[src/rtl/sonic_vc_rx_fifo_p0_adapter_if.sv]
// Avalon-ST style bundle for the SoNIC VC receive FIFO adapter: RX beat input
// (no backpressure) and ready/valid output toward the downstream parser.
interface sonic_vc_rx_fifo_p0_adapter_if;
   logic         in_valid;
   logic [127:0] in_data;
   logic         in_error;
   logic         in_startofpacket;
   logic         in_endofpacket;
   logic [1:0]   in_empty;
   logic         out_ready;
   logic         out_valid;
   logic [127:0] out_data;
   logic         out_error;
   logic         out_startofpacket;
   logic         out_endofpacket;
   logic [1:0]   out_empty;

   modport master (
      output in_valid, in_data, in_error, in_startofpacket, in_endofpacket, in_empty,
      output out_ready,
      input  out_valid, out_data, out_error, out_startofpacket, out_endofpacket, out_empty
   );

   modport slave (
      input  in_valid, in_data, in_error, in_startofpacket, in_endofpacket, in_empty,
      input  out_ready,
      output out_valid, out_data, out_error, out_startofpacket, out_endofpacket, out_empty
   );
endinterface

[src/rtl/sonic_vc_rx_fifo_p0_adapter.sv]
// Show-ahead FIFO between the non-stallable RX datapath and a ready/valid sink;
// overflow drops whole packets and closes truncated ones with an error terminator.
//
//   state  | meaning
//   PASS   | normal operation, beats written while space remains
//   DROP   | discarding the remainder of a packet whose start was lost
//   TERM   | packet truncated, waiting for space to write the error terminator
module sonic_vc_rx_fifo_p0_adapter #(
   parameter int DEPTH = 8,
   parameter int CNT_W = 16
) (
   input  logic                     clk,
   input  logic                     reset_n,
   sonic_vc_rx_fifo_p0_adapter_if.slave st,
   output logic [$clog2(DEPTH):0]   fill_level,
   output logic [CNT_W-1:0]         drop_count,
   output logic                     overflow
);
   localparam int AW = $clog2(DEPTH);
   localparam int EW = 133;
   localparam logic [AW:0]       FULL      = (AW+1)'(DEPTH);
   localparam logic [CNT_W-1:0]  CNT_MAX   = '1;
   localparam logic [EW-1:0]     TERM_BEAT = {128'd0, 1'b1, 1'b0, 1'b1, 2'd0};

   typedef enum logic [1:0] {S_PASS, S_DROP, S_TERM} state_e;

   state_e            state_q, state_d;
   logic              eop_seen_q, eop_seen_d;
   logic              in_pkt_q, in_pkt_d;
   logic [AW-1:0]     wr_ptr_q, wr_ptr_d, rd_ptr_q, rd_ptr_d;
   logic [AW:0]       fill_q, fill_d;
   logic [CNT_W-1:0]  drop_q, drop_d;
   logic              ovf_q, ovf_d;
   logic [EW-1:0]     mem_q [DEPTH];
   logic [EW-1:0]     mem_d [DEPTH];

   logic              space, pop, push, discard, resync, pass_like;
   logic              in_sop, in_eop, in_vld;
   logic [EW-1:0]     wr_entry;

   assign in_vld    = st.in_valid;
   assign in_sop    = st.in_startofpacket;
   assign in_eop    = st.in_endofpacket;
   // Space is judged on the registered count only, so a pop never frees room for a same-cycle push.
   assign space     = fill_q < FULL;
   assign pop       = (fill_q != '0) && st.out_ready;
   assign resync    = (state_q == S_DROP) && in_vld && in_sop;
   assign pass_like = (state_q == S_PASS) || resync;

   always_ff @(posedge clk or negedge reset_n) begin
      if (!reset_n) begin
         state_q    <= S_PASS;
         eop_seen_q <= 1'b0;
      end else begin
         state_q    <= state_d;
         eop_seen_q <= eop_seen_d;
      end
   end

   always_comb begin
      state_d    = state_q;
      eop_seen_d = eop_seen_q;
      case (state_q)
         S_PASS, S_DROP: begin
            if (pass_like && in_vld) begin
               if (space)         state_d = S_PASS;
               else if (in_sop)   state_d = in_eop ? S_PASS : S_DROP;
               else if (in_pkt_q) begin
                  state_d    = S_TERM;
                  eop_seen_d = in_eop;
               end
            end else if ((state_q == S_DROP) && in_vld && in_eop) begin
               state_d = S_PASS;
            end
         end
         S_TERM: begin
            if (in_vld && in_eop) eop_seen_d = 1'b1;
            if (space) begin
               state_d    = (eop_seen_q || (in_vld && in_eop)) ? S_PASS : S_DROP;
               eop_seen_d = 1'b0;
            end
         end
         default: state_d = S_PASS;
      endcase
   end

   always_comb begin
      push     = 1'b0;
      discard  = 1'b0;
      ovf_d    = 1'b0;
      in_pkt_d = in_pkt_q;
      wr_entry = {st.in_data, st.in_error, in_sop, in_eop, st.in_empty};
      case (state_q)
         S_TERM: begin
            discard = in_vld;
            if (space) begin
               push     = 1'b1;
               wr_entry = TERM_BEAT;
               in_pkt_d = 1'b0;
            end
         end
         default: begin
            if (in_vld) begin
               if (pass_like && space) begin
                  push = 1'b1;
                  if (in_eop)      in_pkt_d = 1'b0;
                  else if (in_sop) in_pkt_d = 1'b1;
               end else begin
                  discard = 1'b1;
                  ovf_d   = (state_q == S_PASS);
               end
            end
         end
      endcase
   end

   always_comb begin
      mem_d    = mem_q;
      wr_ptr_d = wr_ptr_q;
      rd_ptr_d = rd_ptr_q;
      fill_d   = fill_q;
      drop_d   = drop_q;
      if (push) begin
         mem_d[wr_ptr_q] = wr_entry;
         wr_ptr_d        = wr_ptr_q + AW'(1);
      end
      if (pop) rd_ptr_d = rd_ptr_q + AW'(1);
      case ({push, pop})
         2'b10:   fill_d = fill_q + (AW+1)'(1);
         2'b01:   fill_d = fill_q - (AW+1)'(1);
         default: fill_d = fill_q;
      endcase
      if (discard && (drop_q != CNT_MAX)) drop_d = drop_q + CNT_W'(1);
   end

   always_ff @(posedge clk or negedge reset_n) begin
      if (!reset_n) begin
         in_pkt_q <= 1'b0;
         wr_ptr_q <= '0;
         rd_ptr_q <= '0;
         fill_q   <= '0;
         drop_q   <= '0;
         ovf_q    <= 1'b0;
         mem_q    <= '{default: '0};
      end else begin
         in_pkt_q <= in_pkt_d;
         wr_ptr_q <= wr_ptr_d;
         rd_ptr_q <= rd_ptr_d;
         fill_q   <= fill_d;
         drop_q   <= drop_d;
         ovf_q    <= ovf_d;
         mem_q    <= mem_d;
      end
   end

   assign {st.out_data, st.out_error, st.out_startofpacket, st.out_endofpacket, st.out_empty} = mem_q[rd_ptr_q];
   assign st.out_valid = (fill_q != '0);
   assign fill_level   = fill_q;
   assign drop_count   = drop_q;
   assign overflow     = ovf_q;
endmodule

[src/flat_wrapper.sv]
// flat-port wrapper written by rule: the top's interface ports become plain ports
module sonic_vc_rx_fifo_p0_adapter_flat 
#(
   parameter int DEPTH = 8,
   parameter int CNT_W = 16
)
  (clk, reset_n, fill_level, drop_count, overflow, st_in_valid, st_in_data, st_in_error, st_in_startofpacket, st_in_endofpacket, st_in_empty, st_out_ready, st_out_valid, st_out_data, st_out_error, st_out_startofpacket, st_out_endofpacket, st_out_empty);
  sonic_vc_rx_fifo_p0_adapter_if st_i ();
  input  logic clk;
  input  logic reset_n;
  output logic [$clog2(DEPTH):0] fill_level;
  output logic [CNT_W-1:0] drop_count;
  output logic overflow;
  input wire logic [$bits(st_i.in_valid)-1:0] st_in_valid;
  input wire logic [$bits(st_i.in_data)-1:0] st_in_data;
  input wire logic [$bits(st_i.in_error)-1:0] st_in_error;
  input wire logic [$bits(st_i.in_startofpacket)-1:0] st_in_startofpacket;
  input wire logic [$bits(st_i.in_endofpacket)-1:0] st_in_endofpacket;
  input wire logic [$bits(st_i.in_empty)-1:0] st_in_empty;
  input wire logic [$bits(st_i.out_ready)-1:0] st_out_ready;
  output wire logic [$bits(st_i.out_valid)-1:0] st_out_valid;
  output wire logic [$bits(st_i.out_data)-1:0] st_out_data;
  output wire logic [$bits(st_i.out_error)-1:0] st_out_error;
  output wire logic [$bits(st_i.out_startofpacket)-1:0] st_out_startofpacket;
  output wire logic [$bits(st_i.out_endofpacket)-1:0] st_out_endofpacket;
  output wire logic [$bits(st_i.out_empty)-1:0] st_out_empty;
  assign st_i.in_valid = st_in_valid;
  assign st_i.in_data = st_in_data;
  assign st_i.in_error = st_in_error;
  assign st_i.in_startofpacket = st_in_startofpacket;
  assign st_i.in_endofpacket = st_in_endofpacket;
  assign st_i.in_empty = st_in_empty;
  assign st_i.out_ready = st_out_ready;
  assign st_out_valid = st_i.out_valid;
  assign st_out_data = st_i.out_data;
  assign st_out_error = st_i.out_error;
  assign st_out_startofpacket = st_i.out_startofpacket;
  assign st_out_endofpacket = st_i.out_endofpacket;
  assign st_out_empty = st_i.out_empty;
  sonic_vc_rx_fifo_p0_adapter #(.DEPTH(DEPTH), .CNT_W(CNT_W)) u_core (.clk(clk), .reset_n(reset_n), .st(st_i), .fill_level(fill_level), .drop_count(drop_count), .overflow(overflow));
endmodule
[config.mk]
export PLATFORM = asap7
export DESIGN_NAME = sonic_vc_rx_fifo_p0_adapter_flat
export DESIGN_NICKNAME = d
export VERILOG_FILES = /design/src/rtl/sonic_vc_rx_fifo_p0_adapter_if.sv /design/src/rtl/sonic_vc_rx_fifo_p0_adapter.sv /design/src/flat_wrapper.sv
export SDC_FILE = /design/constraint.sdc
export NUM_CORES = 2
export LEC_CHECK = 0
export ABC_AREA = 1
export BUFFER_PORTS_ARGS = -buffer_cell BUFx4_ASAP7_75t_R
export CORE_UTILIZATION = 65
export CORNER = BC
export CTS_BUF_LIST = BUFx2_ASAP7_75t_R
export CTS_CLUSTER_SIZE = 40
export DETAILED_ROUTE_END_ITERATION = 6
export PLACE_DENSITY = 0.89
export SLEW_MARGIN = 20
export SYNTH_ARGS = -nofsm -noshare
export SYNTH_HDL_FRONTEND = slang
export SYNTH_SLANG_ARGS = --single-unit
[constraint.sdc]
# times in ps, capacitances in fF
create_clock -name clk -period 410 [get_ports clk]
set_input_delay 82 -clock clk [delete_from_list [all_inputs] [get_ports clk]]
set_output_delay 82 -clock clk [all_outputs]
set_load 2 [all_outputs]
[asap7_excerpts/config.mk]
# Some lines of asap7/config.mk
# The design's config.mk overrides what is set with ?=.
export DONT_USE_CELLS          = *x1p*_ASAP7* *xp*_ASAP7*
export DONT_USE_CELLS          += SDF* ICG*
export IO_PLACER_H             ?= M4
export IO_PLACER_V             ?= M5
export PLACE_DENSITY ?= 0.60
export MIN_ROUTING_LAYER       ?= M2
export MIN_CLK_ROUTING_LAYER   ?= M4
export MAX_ROUTING_LAYER       ?= M7
[asap7_excerpts/tech.lef]
# Some lines of asap7/lef/asap7_tech_1x_201209.lef
LAYER M2
  TYPE ROUTING ;
  DIRECTION HORIZONTAL ;
  WIDTH 0.018 ;
  PITCH 0.045 0.036 ;
END M2
LAYER M3
  TYPE ROUTING ;
  DIRECTION VERTICAL ;
  PITCH 0.036 ;
  WIDTH 0.018 ;
END M3
LAYER M4
  TYPE ROUTING ;
  DIRECTION HORIZONTAL ;
  PITCH 0.048 ;
  WIDTH 0.024 ;
END M4
LAYER M5
  TYPE ROUTING ;
  DIRECTION VERTICAL ;
  PITCH 0.048 ;
  WIDTH 0.024 ;
END M5
LAYER M6
  TYPE ROUTING ;
  DIRECTION HORIZONTAL ;
  PITCH 0.064 ;
  WIDTH 0.032 ;
END M6
LAYER M7
  TYPE ROUTING ;
  DIRECTION VERTICAL ;
  PITCH 0.064 ;
  WIDTH 0.032 ;
  TYPE ROUTING ;
  DIRECTION VERTICAL ;
END M7
# Some lines of asap7/lef/asap7sc7p5t_28_R_1x_220121a.lef
SITE asap7sc7p5t
  CLASS CORE ;
  SIZE 0.054 BY 0.270 ;
END asap7sc7p5t
[asap7_excerpts/setRC.tcl]
# Some lines of asap7/setRC.tcl
# kohm/um and fF/um, for estimates until the routed wires are extracted.
set_layer_rc -layer M2 -resistance 4.62311E-02 -capacitance 1.84542E-01
set_layer_rc -layer M3 -resistance 3.63251E-02 -capacitance 1.53955E-01
set_layer_rc -layer M4 -resistance 2.03083E-02 -capacitance 1.89434E-01
set_layer_rc -layer M5 -resistance 1.93005E-02 -capacitance 1.71593E-01
set_layer_rc -layer M6 -resistance 1.18619E-02 -capacitance 1.76146E-01
set_layer_rc -layer M7 -resistance 1.25311E-02 -capacitance 1.47030E-01
set_wire_rc -signal -resistance 3.23151E-02 -capacitance 1.73323E-01
set_wire_rc -clock -resistance 5.13971E-02 -capacitance 1.44549E-01
[asap7_excerpts/cells.lib]
/* Excerpt of the cell library that the flow read, with its values unchanged. Cells: for some kinds
   of gate, the type with the most total area after synthesis. Some cells of the worst setup path
   after layout are included. Some of that path's arcs have their delay table, with only the index
   points near the path's slews and loads. Of an arc's conditions, only those that set its delay on
   the path are kept. Units and nominal conditions, the same in each file, are given once. Other
   cells, attributes and tables are omitted. */
/* asap7/lib/NLDM/asap7sc7p5t_AO_RVT_FF_nldm_211120.lib.gz */
library (asap7sc7p5t_AO_RVT_FF_nldm_211120) {
  delay_model : table_lookup;
  capacitive_load_unit (1,ff);
  leakage_power_unit : "1pW";
  time_unit : "1ps";
  voltage_unit : "1V";
  input_threshold_pct_fall : 50;
  input_threshold_pct_rise : 50;
  nom_temperature : 0;
  nom_voltage : 0.77;
  output_threshold_pct_fall : 50;
  output_threshold_pct_rise : 50;
  slew_lower_threshold_pct_fall : 10;
  slew_lower_threshold_pct_rise : 10;
  slew_upper_threshold_pct_fall : 90;
  slew_upper_threshold_pct_rise : 90;
  operating_conditions (PVT_0P77V_0C) {
    process : 1;
    temperature : 0;
    voltage : 0.77;
  }
  lu_table_template (delay_template_7x7_x1) {
    variable_1 : input_net_transition;
    variable_2 : total_output_net_capacitance;
  }
  cell (AO21x1_ASAP7_75t_R) {
    area : 0.08748;
    leakage_power () {
      value : 82.0151;
    }
    pin (Y) {
      direction : output;
      function : "(A1 * A2) + (B)";
      timing () {
        related_pin : "B";
        timing_sense : positive_unate;
        timing_type : combinational;
        when : "(!A1 * A2)";
        cell_fall (delay_template_7x7_x1) {
          index_1 ("5, 10");
          index_2 ("0.72, 1.44, 2.88");
          values ( \
            "14.9859, 17.1689, 20.9613", \
            "16.1007, 18.2854, 22.0666" \
          );
        }
      }
    }
    pin (A1) {
      direction : input;
      capacitance : 0.620008;
      rise_capacitance : 0.620008;
      fall_capacitance : 0.611597;
    }
    pin (A2) {
      direction : input;
      capacitance : 0.634173;
      rise_capacitance : 0.634173;
      fall_capacitance : 0.634001;
    }
    pin (B) {
      direction : input;
      capacitance : 0.634463;
      rise_capacitance : 0.626818;
      fall_capacitance : 0.634463;
    }
  }
}
/* asap7/lib/NLDM/asap7sc7p5t_INVBUF_RVT_FF_nldm_220122.lib.gz */
library (asap7sc7p5t_INVBUF_RVT_FF_nldm_211120) {
  lu_table_template (delay_template_7x7_x1) {
    variable_1 : input_net_transition;
    variable_2 : total_output_net_capacitance;
  }
  cell (BUFx12f_ASAP7_75t_R) {
    area : 0.26244;
    pin (Y) {
      direction : output;
      function : "A";
      timing () {
        related_pin : "A";
        timing_sense : positive_unate;
        timing_type : combinational;
        cell_fall (delay_template_7x7_x1) {
          index_1 ("5, 10, 20");
          index_2 ("11.52, 23.04, 46.08");
          values ( \
            "13.9989, 16.9135, 22.1278", \
            "15.603, 18.5397, 23.7199", \
            "18.6264, 21.5805, 26.7748" \
          );
        }
      }
    }
    pin (A) {
      direction : input;
      capacitance : 2.60175;
      rise_capacitance : 2.60175;
      fall_capacitance : 2.59691;
    }
  }
  cell (BUFx16f_ASAP7_75t_R) {
    area : 0.32076;
    pin (Y) {
      direction : output;
      function : "A";
      timing () {
        related_pin : "A";
        timing_sense : positive_unate;
        timing_type : combinational;
        cell_fall (delay_template_7x7_x1) {
          index_1 ("10, 20");
          index_2 ("23.04, 46.08");
          values ( \
            "19.6877, 24.1562", \
            "22.8944, 27.3679" \
          );
        }
      }
    }
    pin (A) {
      direction : input;
      capacitance : 2.5975;
      rise_capacitance : 2.59713;
      fall_capacitance : 2.5975;
    }
  }
}
/* asap7/lib/NLDM/asap7sc7p5t_OA_RVT_FF_nldm_211120.lib.gz */
library (asap7sc7p5t_OA_RVT_FF_nldm_211120) {
  lu_table_template (delay_template_7x7_x1) {
    variable_1 : input_net_transition;
    variable_2 : total_output_net_capacitance;
  }
  cell (OA21x2_ASAP7_75t_R) {
    area : 0.10206;
    pin (Y) {
      direction : output;
      function : "(A1 * B) + (A2 * B)";
      timing () {
        related_pin : "A2";
        timing_sense : positive_unate;
        timing_type : combinational;
        cell_fall (delay_template_7x7_x1) {
          index_1 ("5, 10, 20");
          index_2 ("1.44, 2.88");
          values ( \
            "16.8908, 19.3758", \
            "18.2879, 20.7219", \
            "21.2878, 23.7336" \
          );
        }
      }
    }
    pin (A1) {
      direction : input;
      capacitance : 0.618357;
      rise_capacitance : 0.61012;
      fall_capacitance : 0.618357;
    }
    pin (A2) {
      direction : input;
      capacitance : 0.64849;
      rise_capacitance : 0.64849;
      fall_capacitance : 0.648421;
    }
    pin (B) {
      direction : input;
      capacitance : 0.636321;
      rise_capacitance : 0.636321;
      fall_capacitance : 0.629252;
    }
  }
  cell (OAI21x1_ASAP7_75t_R) {
    area : 0.11664;
    leakage_power () {
      value : 91.5746;
    }
    pin (Y) {
      direction : output;
      function : "(!A1 * !A2) + (!B)";
    }
    pin (A1) {
      direction : input;
      capacitance : 1.23921;
      rise_capacitance : 1.23921;
      fall_capacitance : 1.22492;
    }
    pin (A2) {
      direction : input;
      capacitance : 1.07892;
      rise_capacitance : 1.07761;
      fall_capacitance : 1.07892;
    }
    pin (B) {
      direction : input;
      capacitance : 1.37889;
      rise_capacitance : 1.37827;
      fall_capacitance : 1.37889;
    }
  }
}
/* asap7/lib/NLDM/asap7sc7p5t_SIMPLE_RVT_FF_nldm_211120.lib.gz */
library (asap7sc7p5t_SIMPLE_RVT_FF_nldm_250407) {
  lu_table_template (delay_template_7x7) {
    variable_1 : input_net_transition;
    variable_2 : total_output_net_capacitance;
  }
  cell (NOR2x2_ASAP7_75t_R) {
    area : 0.1458;
    pin (Y) {
      direction : output;
      function : "(!A * !B)";
      timing () {
        related_pin : "B";
        timing_sense : negative_unate;
        timing_type : combinational;
        cell_fall (delay_template_7x7) {
          index_1 ("5, 10, 20");
          index_2 ("2.88, 5.76");
          values ( \
            "7.70801, 11.1926", \
            "9.18673, 12.7118", \
            "11.553, 15.7468" \
          );
        }
      }
    }
    pin (A) {
      direction : input;
      capacitance : 2.10831;
      rise_capacitance : 2.03878;
      fall_capacitance : 2.10831;
    }
    pin (B) {
      direction : input;
      capacitance : 2.22658;
      rise_capacitance : 2.22658;
      fall_capacitance : 2.22236;
    }
  }
}
/* asap7/lib/NLDM/asap7sc7p5t_SEQ_RVT_FF_nldm_220123.lib */
library (asap7sc7p5t_SEQ_RVT_FF_nldm_220123) {
  lu_table_template (delay_template_7x7) {
    variable_1 : input_net_transition;
    variable_2 : total_output_net_capacitance;
  }
  cell (DFFASRHQNx1_ASAP7_75t_R) {
    area : 0.37908;
    leakage_power () {
      value : 190.671;
    }
    pin (QN) {
      direction : output;
      function : "IQN";
      timing () {
        related_pin : "CLK";
        timing_sense : non_unate;
        timing_type : rising_edge;
        cell_rise (delay_template_7x7) {
          index_1 ("10, 20");
          index_2 ("1.44, 2.88");
          values ( \
            "42.001, 47.8334", \
            "44.7092, 50.5411" \
          );
        }
      }
    }
    pin (CLK) {
      direction : input;
      capacitance : 0.503152;
      rise_capacitance : 0.503152;
      fall_capacitance : 0.502958;
    }
    pin (D) {
      direction : input;
      capacitance : 0.623429;
      rise_capacitance : 0.623429;
      fall_capacitance : 0.620511;
    }
    pin (RESETN) {
      direction : input;
      capacitance : 0.802909;
      rise_capacitance : 0.802909;
      fall_capacitance : 0.800303;
    }
    pin (SETN) {
      direction : input;
      capacitance : 1.16446;
      rise_capacitance : 1.16211;
      fall_capacitance : 1.16446;
    }
    ff (IQN,IQNN) {
      clear : "!SETN";
      clocked_on : "CLK";
      next_state : "!D";
      preset : "!RESETN";
    }
  }
}
== After elaboration in Yosys (flattened, before gate mapping) ==
Index checks and enable logic that the tools add are counted.
Word-level totals
  bits in registers: 1095
  input port bits: 137
  logic and storage cells: 103
Cells by class
  $add $sub $neg: 5
  $lt $le $gt $ge: 4
  equal/unequal tests: 13
  muxes and demuxes: 41
  bitwise operators: 2
  reductions and logical operators: 22
Operator list (number)
  1064-bit bitwise mux: 1
  133-bit 2-to-1 mux: 5
  133-bit binary-select mux with 3-bit select: 1
  133-bit demux with 3-bit select: 1
  1-bit 2-to-1 mux: 24
  16-bit by 1-bit adder with 16-bit output (second input constant): 1
  16-bit != test (second input constant): 1
  2-bit 2-to-1 mux: 6
  1-bit logical AND: 9
  4-bit >= comparator (second input constant): 2
  3-bit inverter with 4-bit output: 2
  4-bit case mux with 2 select lines: 1
  2-bit nonzero test: 4
  3-bit by 1-bit adder with 3-bit output (second input constant): 2
  2-bit by 1-bit != test with 1-bit output (second input constant): 3
  3-bit by 1-bit != test with 1-bit output (second input constant): 2
  6-bit AND reduction: 1
  5-bit by 3-bit != test with 1-bit output (second input constant): 1
  4-bit by 1-bit adder with 4-bit output (second input constant): 1
  2-bit by 1-bit equality test with 1-bit output (second input constant): 2
  2-bit equality test (second input constant): 2
  4-bit by 1-bit less-than comparator with 1-bit output (second input constant): 1
  4-bit less-than comparator (second input constant): 1
  2-bit != test (second input constant): 2
  other kinds (10): 11

== Logic depth before layout (Yosys ltp) ==
  word-level depth: 10
  depth in mapped cells: 11
  mapped depth without buffers: 11

== Worst setup path after synthesis ==
No wires, ideal clock.
  path kind: input -> register
  from: in st_in_startofpacket
  to: reg u_core.mem_q[880] (netlist name)
  setup time: 14.8 ps
  arrival time: 264.6 ps
  data required time: 395.2 ps
  setup slack: 130.7 ps
  cell stages on the path: 8
  path through: NAND2x1 AOI21x1 AOI21x1 NOR2x2 NAND2x2 BUFx2 BUFx2 AO21x1
On the way
  longest elaborated chain between the ends: 6
Ends and longest elaborated chain
  start, declared: line flat_wrapper.sv:17  | input wire logic [$bits(st_i.in_startofpacket)-1:0] st_in_startofpacket;
  1-bit logical AND: line sonic_vc_rx_fifo_p0_adapter.sv:47  | assign resync = (state_q == S_DROP) && in_vld && in_sop;
  1-bit logical OR: line sonic_vc_rx_fifo_p0_adapter.sv:48  | assign pass_like = (state_q == S_PASS) || resync;
  1-bit logical AND: line sonic_vc_rx_fifo_p0_adapter.sv:104  | if (pass_like && space) begin
  1-bit 2-to-1 mux: line sonic_vc_rx_fifo_p0_adapter.sv:104
  1-bit 2-to-1 mux: line sonic_vc_rx_fifo_p0_adapter.sv:103  | if (in_vld) begin
  1-bit 2-to-1 mux: line sonic_vc_rx_fifo_p0_adapter.sv:93  | case (state_q)
  end signal, assigned: line sonic_vc_rx_fifo_p0_adapter.sv:152  | mem_q <= mem_d;
  end, declared: line sonic_vc_rx_fifo_p0_adapter.sv:34  | logic [EW-1:0] mem_q [DEPTH];
No other way between the ends.
A chain may end at the register's enable or synchronous reset.

== Worst setup path after layout ==
  from: reg u_core.rd_ptr_q[0]
  to: out st_out_data[46]
On the way
  longest elaborated chain between the ends: 4
Ends and longest elaborated chain
  start, declared: line sonic_vc_rx_fifo_p0_adapter.sv:30  | logic [AW-1:0] wr_ptr_q, wr_ptr_d, rd_ptr_q, rd_ptr_d;
  start signal, assigned: line sonic_vc_rx_fifo_p0_adapter.sv:148  | rd_ptr_q <= rd_ptr_d;
  3-bit inverter with 4-bit output (implied by the code): line sonic_vc_rx_fifo_p0_adapter.sv:156  | assign {st.out_data, st.out_error, st.out_startofpacket, st.out_endofpacket, st.out_empty} = mem_q[rd_ptr_q];
  133-bit binary-select mux with 3-bit select: line sonic_vc_rx_fifo_p0_adapter.sv:156
  133-bit 2-to-1 mux (implied by the code) (2 in a row): line sonic_vc_rx_fifo_p0_adapter.sv:156
  end, declared: line flat_wrapper.sv:22  | output wire logic [$bits(st_i.out_data)-1:0] st_out_data;
No other way between the ends. The select of a mux whose other input is x is not followed.

== Cells and area after synthesis, for the excerpt's cell types ==
Cells by type
  DFFASRHQNx1: number 1095, area 415.093 um^2
  AO21x1: number 814, area 71.209 um^2
  OAI21x1: number 493, area 57.504 um^2
  OA21x2: number 342, area 34.905 um^2
  NOR2x2: number 2, area 0.292 um^2
  types not in the excerpt (24): number 3178, area 255.267 um^2
  all cells: number 5924, area 834.268 um^2

== Cell delays on the worst setup path of the routed design ==
Loads are pin plus wire capacitance. Wire resistance can move a delay away from a plain table lookup.
Start of the path
  path kind: register -> output
  clock arrival at the launching flip-flop: 111.9 ps
Arc by arc
  DFFASRHQNx1: pins CLK->QN, transitions rise->rise, wire delay to the input 0.0 ps, input slew 18.9 ps, fanout 3, output load 2.84 fF, arc delay 50.1 ps, output arrival 162.0 ps
  BUFx12: pins A->Y, transitions rise->rise, wire delay to the input 0.1 ps, input slew 27.3 ps, fanout 6, output load 8.15 fF, arc delay 23.3 ps, output arrival 185.3 ps
  NOR2x2: pins B->Y, transitions rise->fall, wire delay to the input 1.7 ps, input slew 12.1 ps, fanout 5, output load 4.69 fF, arc delay 11.9 ps, output arrival 198.9 ps
  BUFx3: pins A->Y, transitions fall->fall, wire delay to the input 0.2 ps, input slew 17.6 ps, fanout 1, output load 3.06 fF, arc delay 17.8 ps, output arrival 216.9 ps
  BUFx12f: pins A->Y, transitions fall->fall, wire delay to the input 0.4 ps, input slew 9.0 ps, fanout 5, output load 15.43 fF, arc delay 14.8 ps, output arrival 232.1 ps
  BUFx16f: pins A->Y, transitions fall->fall, wire delay to the input 0.7 ps, input slew 12.6 ps, fanout 24, output load 25.33 fF, arc delay 17.5 ps, output arrival 250.3 ps
  AO22x2: pins A1->Y, transitions fall->fall, wire delay to the input 12.1 ps, input slew 40.1 ps, fanout 1, output load 0.71 fF, arc delay 25.6 ps, output arrival 288.0 ps
  OA21x2: pins A2->Y, transitions fall->fall, wire delay to the input 0.1 ps, input slew 7.1 ps, fanout 1, output load 1.00 fF, arc delay 16.7 ps, output arrival 304.7 ps
  AO21x1: pins B->Y, transitions fall->fall, wire delay to the input 0.1 ps, input slew 7.0 ps, fanout 1, output load 2.31 fF, arc delay 19.6 ps, output arrival 324.5 ps
  BUFx4f: pins A->Y, transitions fall->fall, wire delay to the input 0.6 ps, input slew 17.0 ps, fanout 1, output load 2.31 fF, arc delay 16.1 ps, output arrival 341.2 ps
End of the path
  arrival time: 341.4 ps
  data required time: 328.0 ps
  setup slack: -13.4 ps

==> flow_summary_export.csv <==
group,metric,value,unit
critical_path,setup.worst_path.class,"reg -> out",
timing,finalHoldViolCount,0,
timing,tightest_slew,248.5,ps
cells_and_area,regArea,415.1,sq um
floorplanning,core_area,1274,sq um
placed_design,place_congestion,0.5714,
floorplanning,io_pins,292,
detailed_routing,drc,0,
critical_path,cp.required,328,ps
clocking,clkLatencyLatePin,111,ps
timing,fmax,2362,MHz
logic_synthesis,ys_seq_area_frac,0.4976,
clocking,numCtsBuffers,185,
floorplanning,die_x,37.83,microns
timing,rsz0062_at_grt,"yes",
clocking,clk_pin_slew,19,ps
global_routing,grt_remaining_overflow,0,
timing,fin_crit,423.4,ps
floorplanning,num_rows,132,
cells_and_area,multiInputGateArea,345.4,sq um
timing,relSlewSlack,0.2234,
logic_synthesis,yosysWarnings,1,
logic_synthesis,syn_area,834.3,sq um
clocking,cts_tree,"built",
logic_synthesis,ys_dominant_reg_cell,"DFFASRHQNx1",
clocking,htreeDepth,4,
detailed_routing,drt_wl_total,20000,microns
floorplanning,start_util,0.6548,
clocking,clockBufferDepth,3,
logic_synthesis,synth_async_sr_flop_share,1.000,
min_path,hp-class,"in -> reg",
cells_and_area,nNetsFinal,7539,
logic_synthesis,syn_avg_cell_area,0.1408,sq um
critical_path,critPathMaxStageDelay,50,ps
detailed_routing,ant_nets,0,
logic_synthesis,synth_area_leaders,"DFFASRHQNx1, AO21x1, OAI21x1",
logic_synthesis,yosysMostFrequentCell,"DFFASRHQNx1",
detailed_routing,firstDrtPassIters,5,
logic_synthesis,netlist.area_leader.share,0.4976,
logic_synthesis,synth_area_leader_cell,"DFFASRHQNx1",
placed_design,port_buffers,291,
cells_and_area,fillers,5701,
pwr,internal-power,0.01301,W
pwr,switching_share,0.3973,
placed_design,dpl_cell_area,909.8,sq um
critical_path,end_kind,"output port",
clocking,cts.sinks,1095,
critical_path,r2r-start,"u_core.fill_level[3]",
timing,slew_viol_final,0,
pwr,powerDensity,22550,nW/um^2
critical_path,arrival,341,ps
pwr,p_clk_frac,0.108,
cells_and_area,fin_area,957.5,sq um
cells_and_area,fin_util,0.7515,
min_path,holdCritStartpoint,"st_in_data[5]",
logic_synthesis,synth_commonest_cells,"DFFASRHQNx1, INVx1, AO21x1",
global_routing,grt_max_degree,145,
detailed_routing,vias_per_cell,7.774,
timing,timing.final.ws_setup,-13.42,ps
detailed_routing,drt_iter0_drc,2059,
placed_design,dpl.hpwl,11500,microns
critical_path,crit_path_start_kind,"flip-flop",
cells_and_area,area_growth,14.77,%
critical_path,crit_path_max_fanout,24,
timing,clock_skew,10.99,ps
pwr,switchingPower,0.008579,W
critical_path,startpoint,"u_core.rd_ptr_q[0]",
critical_path,cpMaxStageDelayCell,"DFFASRHQNx1",
detailed_routing,num_vias,60960,
detailed_routing,wl_per_cell,2.550,microns
critical_path,critical_path.cell_chain,"BUFx12, NOR2x2, BUFx3, BUFx12f, BUFx16f, AO22x2, OA21x2, AO21x1, BUFx4f",
cells_and_area,drive_above_1_share,0.1977,
pwr,vdd_ir_drop_max,8140,uV
logic_synthesis,ys_seq_elements,1095,
global_routing,grt_pass1_vias,55040,
logic_synthesis,synth_cells,5924,
clocking,ctsRootBufferMaster,"BUFx2",
run,cap_violations,0,
pwr,power_frac_comb,0.558,
logic_synthesis,ys_types,29,
timing,setup_viol,62,
cells_and_area,diodes,0,
global_routing,grt_pass1_wl,30170,microns
global_routing,grt_usage,0.1642,
floorplanning,chipHeight,37.83,microns
floorplanning,dieArea,1431,sq um
status,violations,"setup timing",
pwr,seqPwrFrac,0.334,
status,status,"finished, violations left",
timing,min_period_over_period,1.033,
pwr,p_leak,410.1,nW
## kinds of logic after synthesis
family                   count (synthesis)  synth area share
adder cells (fa/ha/maj)                  1         0.0002447
buffers and inverters                 1427           0.09063
other                                    1        0.00005243
XOR/XNOR                                17          0.003268
AO/OA/AOI/OAI                         2143            0.2770
flip-flops                            1095            0.4976
AND/OR/NAND/NOR                       1240            0.1312
## layout make-up
cell class / instances / share of cell area
multi-input cells: 3401 / 0.3607
well taps: 331 / 0.01008
flip-flops and latches: 1095 / 0.4335
inverters: 990 / 0.04542
repair buffers: 633 / 0.07789
tie cells: 1095 / 0.05002
clock buffers: 265 / 0.02018
clock inverters: 32 / 0.002147
## per-layer routing
metal	part of all wire	global-route usage	routed length, microns
M2	0.28	0.3941	5524
M3	0.50	0.3394	10050
M4	0.20	0.04906	3969
M5	0.022	0.02729	440
M6	0.00085	0.0009447	17
M7	0	0	0
## power by group through the flow
stage | registers [W] | clock network, W | logic (W)
4_1_cts | 0.00719 | 0.00232 | 0.0117
3_3_place_gp | 0.00727 | 0 | 0.0108
5_1_grt | 0.00727 | 0.00247 | 0.0125
6_report | 0.00720 | 0.00234 | 0.0121
3_5_place_dp | 0.00731 | 0 | 0.0109
2_1_floorplan | 0.00719 | 0 | 0.00872
## sequential cells by signal (all words and copies together), names as in the netlist
signal,cells
u_core.drop_count,16
u_core.eop_seen_q,1
u_core.fill_level,4
u_core.in_pkt_q,1
u_core.mem_q,1064
u_core.overflow,1
u_core.rd_ptr_q,3
u_core.state_q,2
u_core.wr_ptr_q,3
## worst max-delay path: cells and delay by family (launching register included)
family	cells	cell delay [ps]
buffers and inverters	5	89
AO/OA/AOI/OAI	3	62
flip-flops	1	50
AND/OR/NAND/NOR	1	12
## path summary, 6_finish.rpt
check                                    end  slack (ps)  depth (start not counted)
max                          st_out_data[46]         -13                          9
min reg2reg                u_core.eop_seen_q          40                          1
max in group asynchronous  u_core.mem_q[158]         245                          5
max reg2reg                u_core.mem_q[285]          60                          8
min in group asynchronous  u_core.mem_q[253]          18                          4
min                        u_core.mem_q[143]          16                          3
## cell usage in the layout (no fill, tap or decap), drive strengths merged, types with 3 or more instances in the layout
cell type and count:
AND2 4, AND3 34, AO21 814, AO22 62
AO221 204, AOI21 124, BUF 898, DFFASRHQN 1095
INV 1022, NAND2 566, NAND3 5, NOR2 619
NOR3 4, OA21 342, OA22 102, OAI21 493
OR2 3, OR4 3, TIEHI 1095, XOR2 17
## metrics by stage
| step | power, W | std cells | setup WS [ps] | hold slack, ps | TNS (ps) |
|---|---|---|---|---|---|
| CTS | 0.02123 | 7753 | -14.37 | 0.09945 | -790.6 |
| detailed placement | 0.01820 | 7367 | 64.19 | 38.68 | 0 |
| finish | 0.02159 | 7842 | -13.42 | 15.67 | -222.8 |
| floorplan | 0.01590 | 7018 | 130.7 | 36.89 | 0 |
| global placement | 0.01802 | 7367 | 73.27 | 38.34 | 0 |
| global route | 0.02222 | 7842 | -29.77 | 0.1981 | -2893 |
## what timing repair did
item | 4_1_cts | 5_1_grt
hold buffers | 28 | 75
endpoints found under the hold margin | 113 | 213
setup buffers | 32 | 7
pin swaps | 57 | 89
cloned | 29 | 8
setup endpoints to repair | 133 | 133
resized for setup | 251 | 89
(Power assumes the default switching activity.)
